[src/rtl/mult_fu_pipe.sv]
// Four-stage pipelined 32x32 multiplier FU: one 16-bit multiplier chunk is folded into
// the partial sum per stage, with valid/grant handshake on the output stage and squash flush.
module mult_fu_pipe #(
    parameter int XLEN  = 32,
    parameter int TAG_W = 6,
    parameter int ROB_W = 5
) (
    input  logic             clk,
    input  logic             rst,
    input  logic             in_valid,
    input  logic [XLEN-1:0]  in_opa,
    input  logic [XLEN-1:0]  in_opb,
    input  logic [1:0]       in_func,
    input  logic [TAG_W-1:0] in_dest_tag,
    input  logic [ROB_W-1:0] in_rob_idx,
    output logic             fu_ready,
    input  logic             squash,
    output logic             out_valid,
    output logic [XLEN-1:0]  out_result,
    output logic [TAG_W-1:0] out_dest_tag,
    output logic [ROB_W-1:0] out_rob_idx,
    input  logic             out_grant
);
    localparam int PW = 2 * XLEN;
    localparam int CW = PW / 4;

    typedef enum logic [1:0] {
        F_MUL    = 2'd0,
        F_MULH   = 2'd1,
        F_MULHSU = 2'd2,
        F_MULHU  = 2'd3
    } func_e;

    // P3 only needs the finished sum, so operands are carried through P0..P2 only.
    logic [3:0]       vld;
    logic [PW-1:0]    psum   [4];
    logic [PW-1:0]    mcand  [3];
    logic [PW-1:0]    mplier [3];
    func_e            func   [4];
    logic [TAG_W-1:0] tag    [4];
    logic [ROB_W-1:0] rob    [4];

    func_e         in_func_e;
    logic          sx_a;
    logic          sx_b;
    logic [PW-1:0] ext_a;
    logic [PW-1:0] ext_b;
    logic [PW-1:0] sum_nxt [4];
    logic          advance;

    function automatic logic [PW-1:0] chunk_add(input logic [PW-1:0] sum,
                                                input logic [PW-1:0] mc,
                                                input logic [PW-1:0] mp,
                                                input int unsigned   k);
        logic [PW-1:0] digit;
        digit          = '0;
        digit[CW-1:0]  = mp[CW*k +: CW];
        return sum + ((mc * digit) << (CW * k));
    endfunction

    always_comb begin
        in_func_e = func_e'(in_func);
        sx_a      = (in_func_e == F_MULH) || (in_func_e == F_MULHSU);
        sx_b      = (in_func_e == F_MULH);
        ext_a     = {{XLEN{sx_a & in_opa[XLEN-1]}}, in_opa};
        ext_b     = {{XLEN{sx_b & in_opb[XLEN-1]}}, in_opb};
        sum_nxt[0] = chunk_add('0, ext_a, ext_b, 0);
        for (int unsigned k = 1; k < 4; k++) begin
            sum_nxt[k] = chunk_add(psum[k-1], mcand[k-1], mplier[k-1], k);
        end
    end

    assign advance  = ~vld[3] | out_grant;
    assign fu_ready = advance & ~squash;

    always_ff @(posedge clk) begin
        if (rst) begin
            vld <= '0;
            for (int unsigned k = 0; k < 4; k++) begin
                psum[k] <= '0;
                func[k] <= F_MUL;
                tag[k]  <= '0;
                rob[k]  <= '0;
            end
            for (int unsigned k = 0; k < 3; k++) begin
                mcand[k]  <= '0;
                mplier[k] <= '0;
            end
        end else if (squash) begin
            vld <= '0;
        end else if (advance) begin
            vld       <= {vld[2:0], in_valid};
            psum[0]   <= sum_nxt[0];
            mcand[0]  <= ext_a;
            mplier[0] <= ext_b;
            func[0]   <= in_func_e;
            tag[0]    <= in_dest_tag;
            rob[0]    <= in_rob_idx;
            for (int unsigned k = 1; k < 4; k++) begin
                psum[k] <= sum_nxt[k];
                func[k] <= func[k-1];
                tag[k]  <= tag[k-1];
                rob[k]  <= rob[k-1];
            end
            for (int unsigned k = 1; k < 3; k++) begin
                mcand[k]  <= mcand[k-1];
                mplier[k] <= mplier[k-1];
            end
        end
    end

    assign out_valid    = vld[3];
    assign out_result   = (func[3] == F_MUL) ? psum[3][XLEN-1:0] : psum[3][PW-1:XLEN];
    assign out_dest_tag = tag[3];
    assign out_rob_idx  = rob[3];

endmodule

[config.mk]
export PLATFORM = asap7
export DESIGN_NAME = mult_fu_pipe
export DESIGN_NICKNAME = d
export VERILOG_FILES = /design/src/rtl/mult_fu_pipe.sv
export SDC_FILE = /design/constraint.sdc
export NUM_CORES = 2
export LEC_CHECK = 0
export ABC_AREA = 1
export BUFFER_PORTS_ARGS = -buffer_cell BUFx2_ASAP7_75t_R
export CORE_MARGIN = 1
export CORE_UTILIZATION = 60
export CORNER = WC
export DETAILED_ROUTE_END_ITERATION = 6
export HOLD_SLACK_MARGIN = 8.0
export PLACE_DENSITY = 0.8
export SYNTH_ARGS = -nofsm -noshare
export SYNTH_HDL_FRONTEND = slang
export SYNTH_SLANG_ARGS = --single-unit
[constraint.sdc]
# times in ps, capacitances in fF
create_clock -name clk -period 2800 [get_ports clk]
set_input_delay 140 -clock clk [delete_from_list [all_inputs] [get_ports clk]]
set_output_delay 140 -clock clk [all_outputs]
set_load 5 [all_outputs]
[asap7_excerpts/config.mk]
# Excerpt of asap7/config.mk
# The design's config.mk overrides what is set with ?=.
export DONT_USE_CELLS          = *x1p*_ASAP7* *xp*_ASAP7*
export DONT_USE_CELLS          += SDF* ICG*
export IO_PLACER_H             ?= M4
export IO_PLACER_V             ?= M5
export PLACE_DENSITY ?= 0.60
export MIN_ROUTING_LAYER       ?= M2
export MIN_CLK_ROUTING_LAYER   ?= M4
export MAX_ROUTING_LAYER       ?= M7
[asap7_excerpts/tech.lef]
# Excerpt of asap7/lef/asap7_tech_1x_201209.lef
LAYER M1
  TYPE ROUTING ;
  DIRECTION VERTICAL ;
  PITCH 0.036 ;
  WIDTH 0.018 ;
END M1
LAYER M2
  TYPE ROUTING ;
  DIRECTION HORIZONTAL ;
  WIDTH 0.018 ;
  PITCH 0.045 0.036 ;
END M2
LAYER M3
  TYPE ROUTING ;
  DIRECTION VERTICAL ;
  PITCH 0.036 ;
  WIDTH 0.018 ;
END M3
LAYER M4
  TYPE ROUTING ;
  DIRECTION HORIZONTAL ;
  PITCH 0.048 ;
  WIDTH 0.024 ;
END M4
LAYER M5
  TYPE ROUTING ;
  DIRECTION VERTICAL ;
  PITCH 0.048 ;
  WIDTH 0.024 ;
END M5
LAYER M6
  TYPE ROUTING ;
  DIRECTION HORIZONTAL ;
  PITCH 0.064 ;
  WIDTH 0.032 ;
END M6
LAYER M7
  TYPE ROUTING ;
  DIRECTION VERTICAL ;
  PITCH 0.064 ;
  WIDTH 0.032 ;
  TYPE ROUTING ;
  DIRECTION VERTICAL ;
END M7
# Excerpt of asap7/lef/asap7sc7p5t_28_R_1x_220121a.lef
SITE asap7sc7p5t
  CLASS CORE ;
  SIZE 0.054 BY 0.270 ;
END asap7sc7p5t
[asap7_excerpts/setRC.tcl]
# Excerpt of asap7/setRC.tcl
# Resistance in kohm and capacitance in fF, per um of wire. Final timing uses extracted values instead.
set_layer_rc -layer M2 -resistance 4.62311E-02 -capacitance 1.84542E-01
set_layer_rc -layer M3 -resistance 3.63251E-02 -capacitance 1.53955E-01
set_layer_rc -layer M4 -resistance 2.03083E-02 -capacitance 1.89434E-01
set_layer_rc -layer M5 -resistance 1.93005E-02 -capacitance 1.71593E-01
set_layer_rc -layer M6 -resistance 1.18619E-02 -capacitance 1.76146E-01
set_layer_rc -layer M7 -resistance 1.25311E-02 -capacitance 1.47030E-01
set_wire_rc -signal -resistance 3.23151E-02 -capacitance 1.73323E-01
set_wire_rc -clock -resistance 5.13971E-02 -capacitance 1.44549E-01
[asap7_excerpts/cells.lib]
/* Parts of the Liberty data used for synthesis and timing (excerpt, values as in the source). It
   holds, for a selection of cell families, the type with the most instances after synthesis. It
   also covers part of the worst setup path after synthesis. Some of that path's arcs have their
   delay table, in full. Where several tables fit an arc's edges, the slowest sets its delay; tables
   that set no delay on this path are left out. All files have the units and conditions of the
   first. Everything else is left out. */
/* asap7/lib/NLDM/asap7sc7p5t_INVBUF_RVT_SS_nldm_220122.lib.gz */
library (asap7sc7p5t_INVBUF_RVT_SS_nldm_211120) {
  delay_model : table_lookup;
  capacitive_load_unit (1,ff);
  leakage_power_unit : "1pW";
  time_unit : "1ps";
  voltage_unit : "1V";
  nom_temperature : 100;
  nom_voltage : 0.63;
  operating_conditions (PVT_0P63V_100C) {
    process : 1;
    temperature : 100;
    voltage : 0.63;
  }
  cell (INVx1_ASAP7_75t_R) {
    area : 0.04374;
    leakage_power () {
      value : 707.158;
    }
    pin (Y) {
      direction : output;
      function : "!A";
    }
    pin (A) {
      direction : input;
      capacitance : 0.578766;
      rise_capacitance : 0.578766;
      fall_capacitance : 0.578112;
    }
  }
}
/* asap7/lib/NLDM/asap7sc7p5t_SIMPLE_RVT_SS_nldm_211120.lib.gz */
library (asap7sc7p5t_SIMPLE_RVT_SS_nldm_211120) {
  lu_table_template (delay_template_7x7_x1) {
    variable_1 : input_net_transition;
    variable_2 : total_output_net_capacitance;
  }
  cell (FAx1_ASAP7_75t_R) {
    area : 0.20412;
    leakage_power () {
      value : 2874.07;
    }
    pin (CON) {
      direction : output;
      function : "(!A * !B) + (!A * !CI) + (!B * !CI)";
    }
    pin (SN) {
      direction : output;
      function : "(A * B * !CI) + (A * !B * CI) + (!A * B * CI) + (!A * !B * !CI)";
      timing () {
        related_pin : "CON";
        timing_sense : negative_unate;
        timing_type : combinational_fall;
        when : "(A * B * !CI)";
        cell_fall (delay_template_7x7_x1) {
          index_1 ("5, 10, 20, 40, 80, 160, 320");
          index_2 ("0.72, 1.44, 2.88, 5.76, 11.52, 23.04, 46.08");
          values ( \
            "12.6039, 17.5573, 27.3107, 46.6968, 85.3799, 162.684, 317.284", \
            "14.3896, 19.342, 29.1364, 48.5374, 87.2172, 164.574, 319.148", \
            "18.0133, 22.9981, 32.7617, 52.1549, 90.8735, 168.256, 322.784", \
            "24.0216, 30.1571, 40.2189, 59.6543, 98.2342, 175.656, 330.342", \
            "32.0357, 40.5144, 53.7964, 74.6572, 113.298, 190.663, 344.961", \
            "42.3928, 54.2927, 72.6105, 100.436, 142.833, 220.702, 375.271", \
            "56.4104, 72.7694, 98.4662, 136.505, 194.663, 280.695, 434.569" \
          );
        }
      }
    }
    pin (A) {
      direction : input;
      capacitance : 1.68142;
      rise_capacitance : 1.68142;
      fall_capacitance : 1.67812;
    }
    pin (B) {
      direction : input;
      capacitance : 1.83977;
      rise_capacitance : 1.83875;
      fall_capacitance : 1.83977;
    }
    pin (CI) {
      direction : input;
      capacitance : 1.3961;
      rise_capacitance : 1.3915;
      fall_capacitance : 1.3961;
    }
  }
  cell (NOR2x1_ASAP7_75t_R) {
    area : 0.08748;
    leakage_power () {
      value : 1352.53;
    }
    pin (Y) {
      direction : output;
      function : "(!A * !B)";
      timing () {
        related_pin : "B";
        timing_sense : negative_unate;
        timing_type : combinational;
        cell_fall (delay_template_7x7_x1) {
          index_1 ("5, 10, 20, 40, 80, 160, 320");
          index_2 ("0.72, 1.44, 2.88, 5.76, 11.52, 23.04, 46.08");
          values ( \
            "10.1934, 13.9223, 20.9734, 34.9962, 62.8774, 118.555, 229.875", \
            "11.8605, 15.5936, 22.746, 36.7519, 64.6009, 120.45, 231.687", \
            "15.4593, 19.281, 26.4083, 40.5106, 68.3756, 124.102, 235.211", \
            "20.5977, 25.8017, 33.9297, 48.0459, 75.9674, 131.651, 242.712", \
            "27.8939, 35.2207, 46.3748, 63.4005, 91.3216, 146.939, 257.706", \
            "38.4387, 48.4326, 64.1508, 87.6635, 122.453, 178.686, 287.481", \
            "53.7454, 67.3051, 89.0294, 120.683, 169.392, 239.551, 352.34" \
          );
        }
      }
    }
    pin (A) {
      direction : input;
      capacitance : 0.940205;
      rise_capacitance : 0.913092;
      fall_capacitance : 0.940205;
    }
    pin (B) {
      direction : input;
      capacitance : 0.955654;
      rise_capacitance : 0.955654;
      fall_capacitance : 0.953931;
    }
  }
  cell (XOR2x2_ASAP7_75t_R) {
    area : 0.16038;
    pin (Y) {
      direction : output;
      function : "(A * !B) + (!A * B)";
      timing () {
        related_pin : "A";
        timing_sense : negative_unate;
        timing_type : combinational;
        when : "B";
        cell_rise (delay_template_7x7_x1) {
          index_1 ("5, 10, 20, 40, 80, 160, 320");
          index_2 ("1.44, 2.88, 5.76, 11.52, 23.04, 46.08, 92.16");
          values ( \
            "47.5605, 53.5612, 63.8942, 82.9844, 120.149, 194.052, 341.592", \
            "49.1874, 55.1275, 65.463, 84.6079, 121.832, 195.676, 343.227", \
            "52.5122, 58.5064, 68.843, 87.9281, 125.101, 199.002, 346.553", \
            "58.6494, 64.6361, 74.9699, 94.0631, 131.24, 205.132, 352.692", \
            "67.591, 73.5733, 83.9488, 103.033, 140.192, 214.093, 361.64", \
            "80.065, 86.0556, 96.3892, 115.474, 152.555, 226.491, 374.028", \
            "97.1441, 103.199, 113.57, 132.699, 169.881, 243.663, 391.264" \
          );
        }
      }
    }
    pin (A) {
      direction : input;
      capacitance : 0.847255;
      rise_capacitance : 0.783507;
      fall_capacitance : 0.847255;
    }
    pin (B) {
      direction : input;
      capacitance : 0.901156;
      rise_capacitance : 0.901156;
      fall_capacitance : 0.893152;
    }
  }
}
-- Word-level counts from Yosys, hierarchy flattened
Memories as Yosys holds them, arrays and structs flattened.
Cells that the tools add are included.
- flip-flop bits (word level): 4
- RAM bits: 692
- bits of input ports: 82
- output and inout bits: 45
- word-level logic and storage cells: 76
- memories: 6
- $add $sub $neg: 3
- $mul: 4
- equality and inequality tests: 2
- multiplexer cells: 29
- bitwise operators: 28
- reductions and logical operators: 3
- memories (memory ; depth ; width ; read ports ; clocked after Yosys merged registers in ; write ports ; line ; RTL):
    psum ; 4 ; 64 ; 4 ; 0 ; 4 ; 36 ; logic [PW-1:0] psum [4];
    mcand ; 3 ; 64 ; 3 ; 0 ; 3 ; 37 ; logic [PW-1:0] mcand [3];
    mplier ; 3 ; 64 ; 3 ; 0 ; 3 ; 38 ; logic [PW-1:0] mplier [3];
    tag ; 4 ; 6 ; 4 ; 0 ; 4 ; 40 ; logic [TAG_W-1:0] tag [4];
    rob ; 4 ; 5 ; 4 ; 0 ; 4 ; 41 ; logic [ROB_W-1:0] rob [4];
    func ; 4 ; 2 ; 4 ; 0 ; 4 ; 39 ; func_e func [4];
- operators with widths (kind ; number):
    $mux 64 ; 10
    $add 64x64->64 ; 3
    $mul 64x16->16 ; 1
    $mul 64x16->32 ; 1
    $mul 64x16->48 ; 1
    $mul 33x17->50 ; 1
    $mux 32 ; 1
    $mux 6 ; 4
    $or 1x1->1 ; 23
    $mux 5 ; 4
    $mux 2 ; 4
    $mux 1 ; 6
    $and 1x1->1 ; 3
    $eq 2x1->1 const B ; 1
    $eq 2x2->1 const B ; 1
    $logic_not 2->1 ; 1
    $not 1->1 ; 2
    $reduce_or 2->1 ; 1
    $logic_or 1x1->1 ; 1

-- Depth between registers and ports, before layout
- word-level depth: 7
- depth in mapped cells: 40
- depth with buffers taken out: 39

-- Worst setup path before layout
OpenSTA, ideal clock, no wires.
- path type: register -> register
- from: memory mplier[0][127] (netlist bit)
- to: memory psum[2][63] (netlist bit)
- library setup time: 30.0 ps
- arrival: 1751.9 ps
- data required time: 2770.0 ps
- slack: 1018.1 ps
- cell stages (with the launch flop): 38
- path buffers: 4
- period minus slack after synthesis: 1781.9 ps
- path through: DFFHQNx1 -> BUFx12f -> BUFx6f -> BUFx6f -> BUFx2 -> NOR2x1 -> XOR2x2 -> XOR2x2 -> FAx1 -> FAx1 -> FAx1 -> INVx1 -> FAx1 -> INVx1 -> FAx1 -> XNOR2x2 -> INVx1 -> AND2x2 -> [... 2 more ...] -> NOR2x1 -> AO21x1 -> NAND2x1 -> AOI22x1 -> NAND2x1 -> AO21x1 -> NAND2x1 -> NAND2x1 -> OA21x2 -> FAx1 -> XNOR2x2 -> INVx1 -> AOI21x1 -> AOI21x1 -> OAI21x1 -> OAI21x1 -> NAND2x1 -> OAI21x1
- RTL lines (item ; line):
    start, declared ; 38
    end, declared ; 36

-- Cells and area after synthesis, for the excerpt's cell types
- instances and area (cell ; number ; area (sq um)):
    INVx1 ; 2627 ; 114.905
    FAx1 ; 1185 ; 241.882
    NOR2x1 ; 838 ; 73.308
    XOR2x2 ; 548 ; 87.888
    types not in the excerpt (35) ; 3537 ; 417.455
    total ; 8735 ; 935.438

-- Cell delays on the worst setup path before layout
OpenSTA, ideal clock, no wires.
- path type: register -> register
- clock arrival at the launching flip-flop: 0.0 ps
- arc by arc (cell ; timing arc ; edge in and out ; input transition (ps) ; fanout ; output load (fF) ; cell delay (ps)):
    DFFHQNx1 ; CLK->QN ; rise->rise ; 0.0 ; 1 ; 2.18 ; 81.1
    BUFx12f ; A->Y ; rise->rise ; 49.2 ; 6 ; 8.80 ; 37.1
    BUFx6f ; A->Y ; rise->rise ; 18.9 ; 10 ; 9.27 ; 33.5
    BUFx6f ; A->Y ; rise->rise ; 28.1 ; 10 ; 9.11 ; 36.4
    BUFx2 ; A->Y ; rise->rise ; 27.9 ; 10 ; 9.56 ; 59.8
    NOR2x1 ; B->Y ; rise->fall ; 72.9 ; 6 ; 3.98 ; 50.5
    XOR2x2 ; A->Y ; fall->fall ; 55.1 ; 2 ; 1.21 ; 53.8
    XOR2x2 ; A->Y ; fall->rise ; 18.4 ; 3 ; 4.91 ; 65.2
    FAx1 ; CI->SN ; rise->fall ; 44.1 ; 2 ; 2.42 ; 119.1
    FAx1 ; B->CON ; fall->rise ; 87.4 ; 1 ; 1.68 ; 68.3
    FAx1 ; CON->SN ; rise->fall ; 91.3 ; 1 ; 1.68 ; 44.8
    FAx1 ; A->CON ; fall->rise ; 75.4 ; 1 ; 0.58 ; 44.6
    [... 16 more ...] ; n/a ; n/a ; n/a ; n/a ; n/a ; n/a
    NAND2x1 ; B->Y ; fall->rise ; 37.2 ; 2 ; 1.88 ; 31.4
    NAND2x1 ; B->Y ; rise->fall ; 39.1 ; 3 ; 1.97 ; 25.3
    OA21x2 ; A1->Y ; fall->fall ; 29.1 ; 1 ; 1.68 ; 42.9
    FAx1 ; A->SN ; fall->rise ; 19.1 ; 2 ; 1.78 ; 84.9
    XNOR2x2 ; B->Y ; rise->fall ; 102.7 ; 1 ; 0.58 ; 69.1
    INVx1 ; A->Y ; fall->rise ; 15.6 ; 4 ; 3.57 ; 32.1
    AOI21x1 ; B->Y ; rise->fall ; 54.5 ; 3 ; 2.42 ; 31.8
    AOI21x1 ; A1->Y ; fall->rise ; 35.9 ; 1 ; 1.17 ; 24.2
    OAI21x1 ; B->Y ; rise->fall ; 30.4 ; 2 ; 2.10 ; 25.9
    OAI21x1 ; A2->Y ; fall->rise ; 30.7 ; 1 ; 0.92 ; 22.5
    NAND2x1 ; B->Y ; rise->fall ; 28.6 ; 1 ; 0.87 ; 16.3
    OAI21x1 ; A2->Y ; fall->rise ; 17.9 ; 1 ; 0.52 ; 17.1
- arrival: 1751.9 ps
- data required time: 2770.0 ps
- slack: 1018.1 ps

==> results_dict.tcl <==
set metrics [dict create \
    finalClockSkew_ps 17.1 \
    outcome "completed" \
    avgSynthCellArea_um2 0.107 \
    ys_top_cells_by_area "FAx1, DFFHQNx1, INVx1" \
    place_ws_ps 801 \
    clock-root-buffer "BUFx8" \
    ff2ff_setup_slack_ps 787 \
    swShare_pct 46.9 \
    synth-compound-area-share_pct 12.6 \
    num_vias 61100 \
    grt_max_degree 142 \
    area_growth_pct -1.30 \
    place_congestion 0.662 \
    drt_wl_total_mm 18.6 \
    io_pins 127 \
    yosysSeqAreaShare_pct 12.4 \
    synthAdderAreaFrac_pct 26.3 \
    grt_setup_unrepaired "false" \
    cellPowerDensity_nw_per_um2 1870 \
    pwr-share-comb_pct 83.4 \
    crit_start "mplier[0][127]" \
    ys.flop_type "DFFHQNx1" \
    die_w_um 41.5 \
    synth-seq-cells 398 \
    startpoint_type "register" \
    fin_tns_setup_ps 0 \
    arrival_ps 2127 \
    die-area_um2 1720 \
    first_iter_violations 1872 \
    finalMaxSlewViolations 0 \
    fmax_mhz 497 \
    hold_slack_ps 27.2 \
    p_leak_nw 10700 \
    worstHoldPathCells 2 \
    grt_pass1_wl_mm 30.3 \
    final_antenna_net_count 0 \
    setup-violations-final 0 \
    cp.required_ps 2914 \
    critical_path.max_fanout 28 \
    worst_ir_drop_vdd_v 0.00228 \
    diodes 0 \
    final_area_um2 923 \
    port_buffers 126 \
    viasPerCell 7.06 \
    hold_path_startpoint "in_rob_idx[3]" \
    synth_common_cells "INVx1, FAx1, NOR2x1" \
    synth_most_common_cell "INVx1" \
    yosysTopAreaCell "FAx1" \
    relSlewSlack_pct 9.16 \
    cts.sinks 398 \
    cpPeakStageDelay_ps 147 \
    clock_latency_ps 146 \
    drc_errors 0 \
    ys_async_sr_fraction_pct 0 \
    clk_pin_slew_ps 30 \
    drive_gt1_share_pct 22.6 \
    synth_comb_area_leader "adder cells" \
    internal_power_mw 0.903 \
    syn_area_um2 935 \
    synth_cells 8735 \
    placed_area_um2 911 \
    cts_setup_buffers 0 \
    clockBufferDepth 3 \
    seq_power_share_pct 10.4 \
    yosys.area_share.simple_pct 20.0 \
    yosysWarnings 1 \
    crit-reg2reg-launch "mplier[0][127]" \
    synthXorXnorAreaFrac_pct 11.1 \
    worstRegToRegCells 35 \
    worst_pin_slew_ps 291 \
    cts-resized-gates 0 \
    drv_cap 0 \
    cts_buffers 24 \
    cts_hold_buffers 0 \
    end_kind "register" \
    synth_top_area_share_pct 25.9 \
    r2r_end "psum[2][63]" \
    rows 145 \
    die_h_um 41.5 \
    syn-num-nets 10000 \
    period_minus_slack_ps 2013 \
    hold_viol 0 \
    first_pass_iters 7 \
    switchingPower_mw 0.808 \
    setup_ws_ps 787 \
    min_path_type "in2reg" \
    whs_endpoint "rob[0][3]" \
    htreeDepth 1 \
    synth_cell_types 39 \
    start_util_pct 60.6 \
    detailed_place_hpwl_mm 15.8 \
    core-area_um2 1540 \
    finalCritPeriodShare_pct 71.9 \
    grtUsageTotal_pct 13.4 \
    grt-ovfl-total 0 \
    fin_nets 9544 \
    cts_tree "done" \
    clockPowerShare_pct 6.2 \
    grt_pass1_vias 60800 \
    wl_per_cell_um 2.15 \
    slowest_stage "FAx1" \
    crit_type "reg2reg" \
]
registers in the layout, indices dropped and copies added (netlist names):
name and flops:
mcand 81, tag 24, mplier 19, vld 4, func 8, rob 20
psum 242
area by class of cell:
cell class                      instances  area [um^2]
Sequential cell                       398          116
Timing Repair Buffer                  198         14.9
Fill cell                            7536          620
Multi-Input combinational cell       5024          654
Clock inverter                         18         4.24
Clock buffer                           26         7.81
Tap cell                              363         10.6
Inverter                             2631          115
power groups by stage:
stage                     logic, mW  clock network [mW]  registers (mW)
after detailed placement       1.44                   0           0.184
after global placement         1.42                   0           0.184
final                          1.44               0.107           0.179
after floorplan                1.29                   0           0.180
after CTS                      1.44               0.107           0.180
after global routing           1.52               0.112           0.180
critical path, delay by kind of cell, from the launching register on:
family	cells	cell delay (ps)
flops	1	119
buf+inv	5	255
xor+xnor	3	210
fa+ha+maj	6	613
simple gates	11	397
compound gates	10	372
how the worst max path moves through the flow:
stage	endpoint	cells after the start	slack (ps)
4_1_cts	psum[2][63]	35	792
2_1_floorplan	psum[2][63]	37	1018
5_1_grt	psum[2][63]	35	695
6_report	psum[2][63]	35	787
3_5_place_dp	psum[2][63]	35	801
3_3_place_gp	psum[2][63]	35	835
logic make-up after synthesis:
group,count (synthesis)
AND/OR/NAND/NOR,2112
XOR/XNOR,649
flip-flops,398
adder cells (fa/ha/maj),1213
AO/OA/AOI/OAI,1050
buffers and inverters,3313
per-layer routing:
metal	up-vias	global-route usage, %	routed length, um
M7	-	0.171	29
M6	10	0	16
M5	26	2.12	471
M4	415	3.91	2990
M3	4640	29.4	9830
M2	34400	29.6	5290
M1	21600	-	-
per-stage QoR:
stage	instances	utilization (%)	power [mW]
after floorplan	8735	-	1.47
after global placement	8614	59.0	1.61
after detailed placement	8614	59.0	1.63
after CTS	8658	59.8	1.73
after global routing	8658	59.8	1.81
final	8658	59.8	1.72
placed cells by master (no fill, tap or decap), drive strengths merged, types with 224 or more instances in the layout:
cell type / count
AND2: 825
AO21: 260
AO32: 323
BUF: 224
DFFHQN: 398
FA: 1185
INV: 2639
NAND2: 299
NOR2: 843
XOR2: 551
Note: power is estimated with default switching activity, not from simulation.
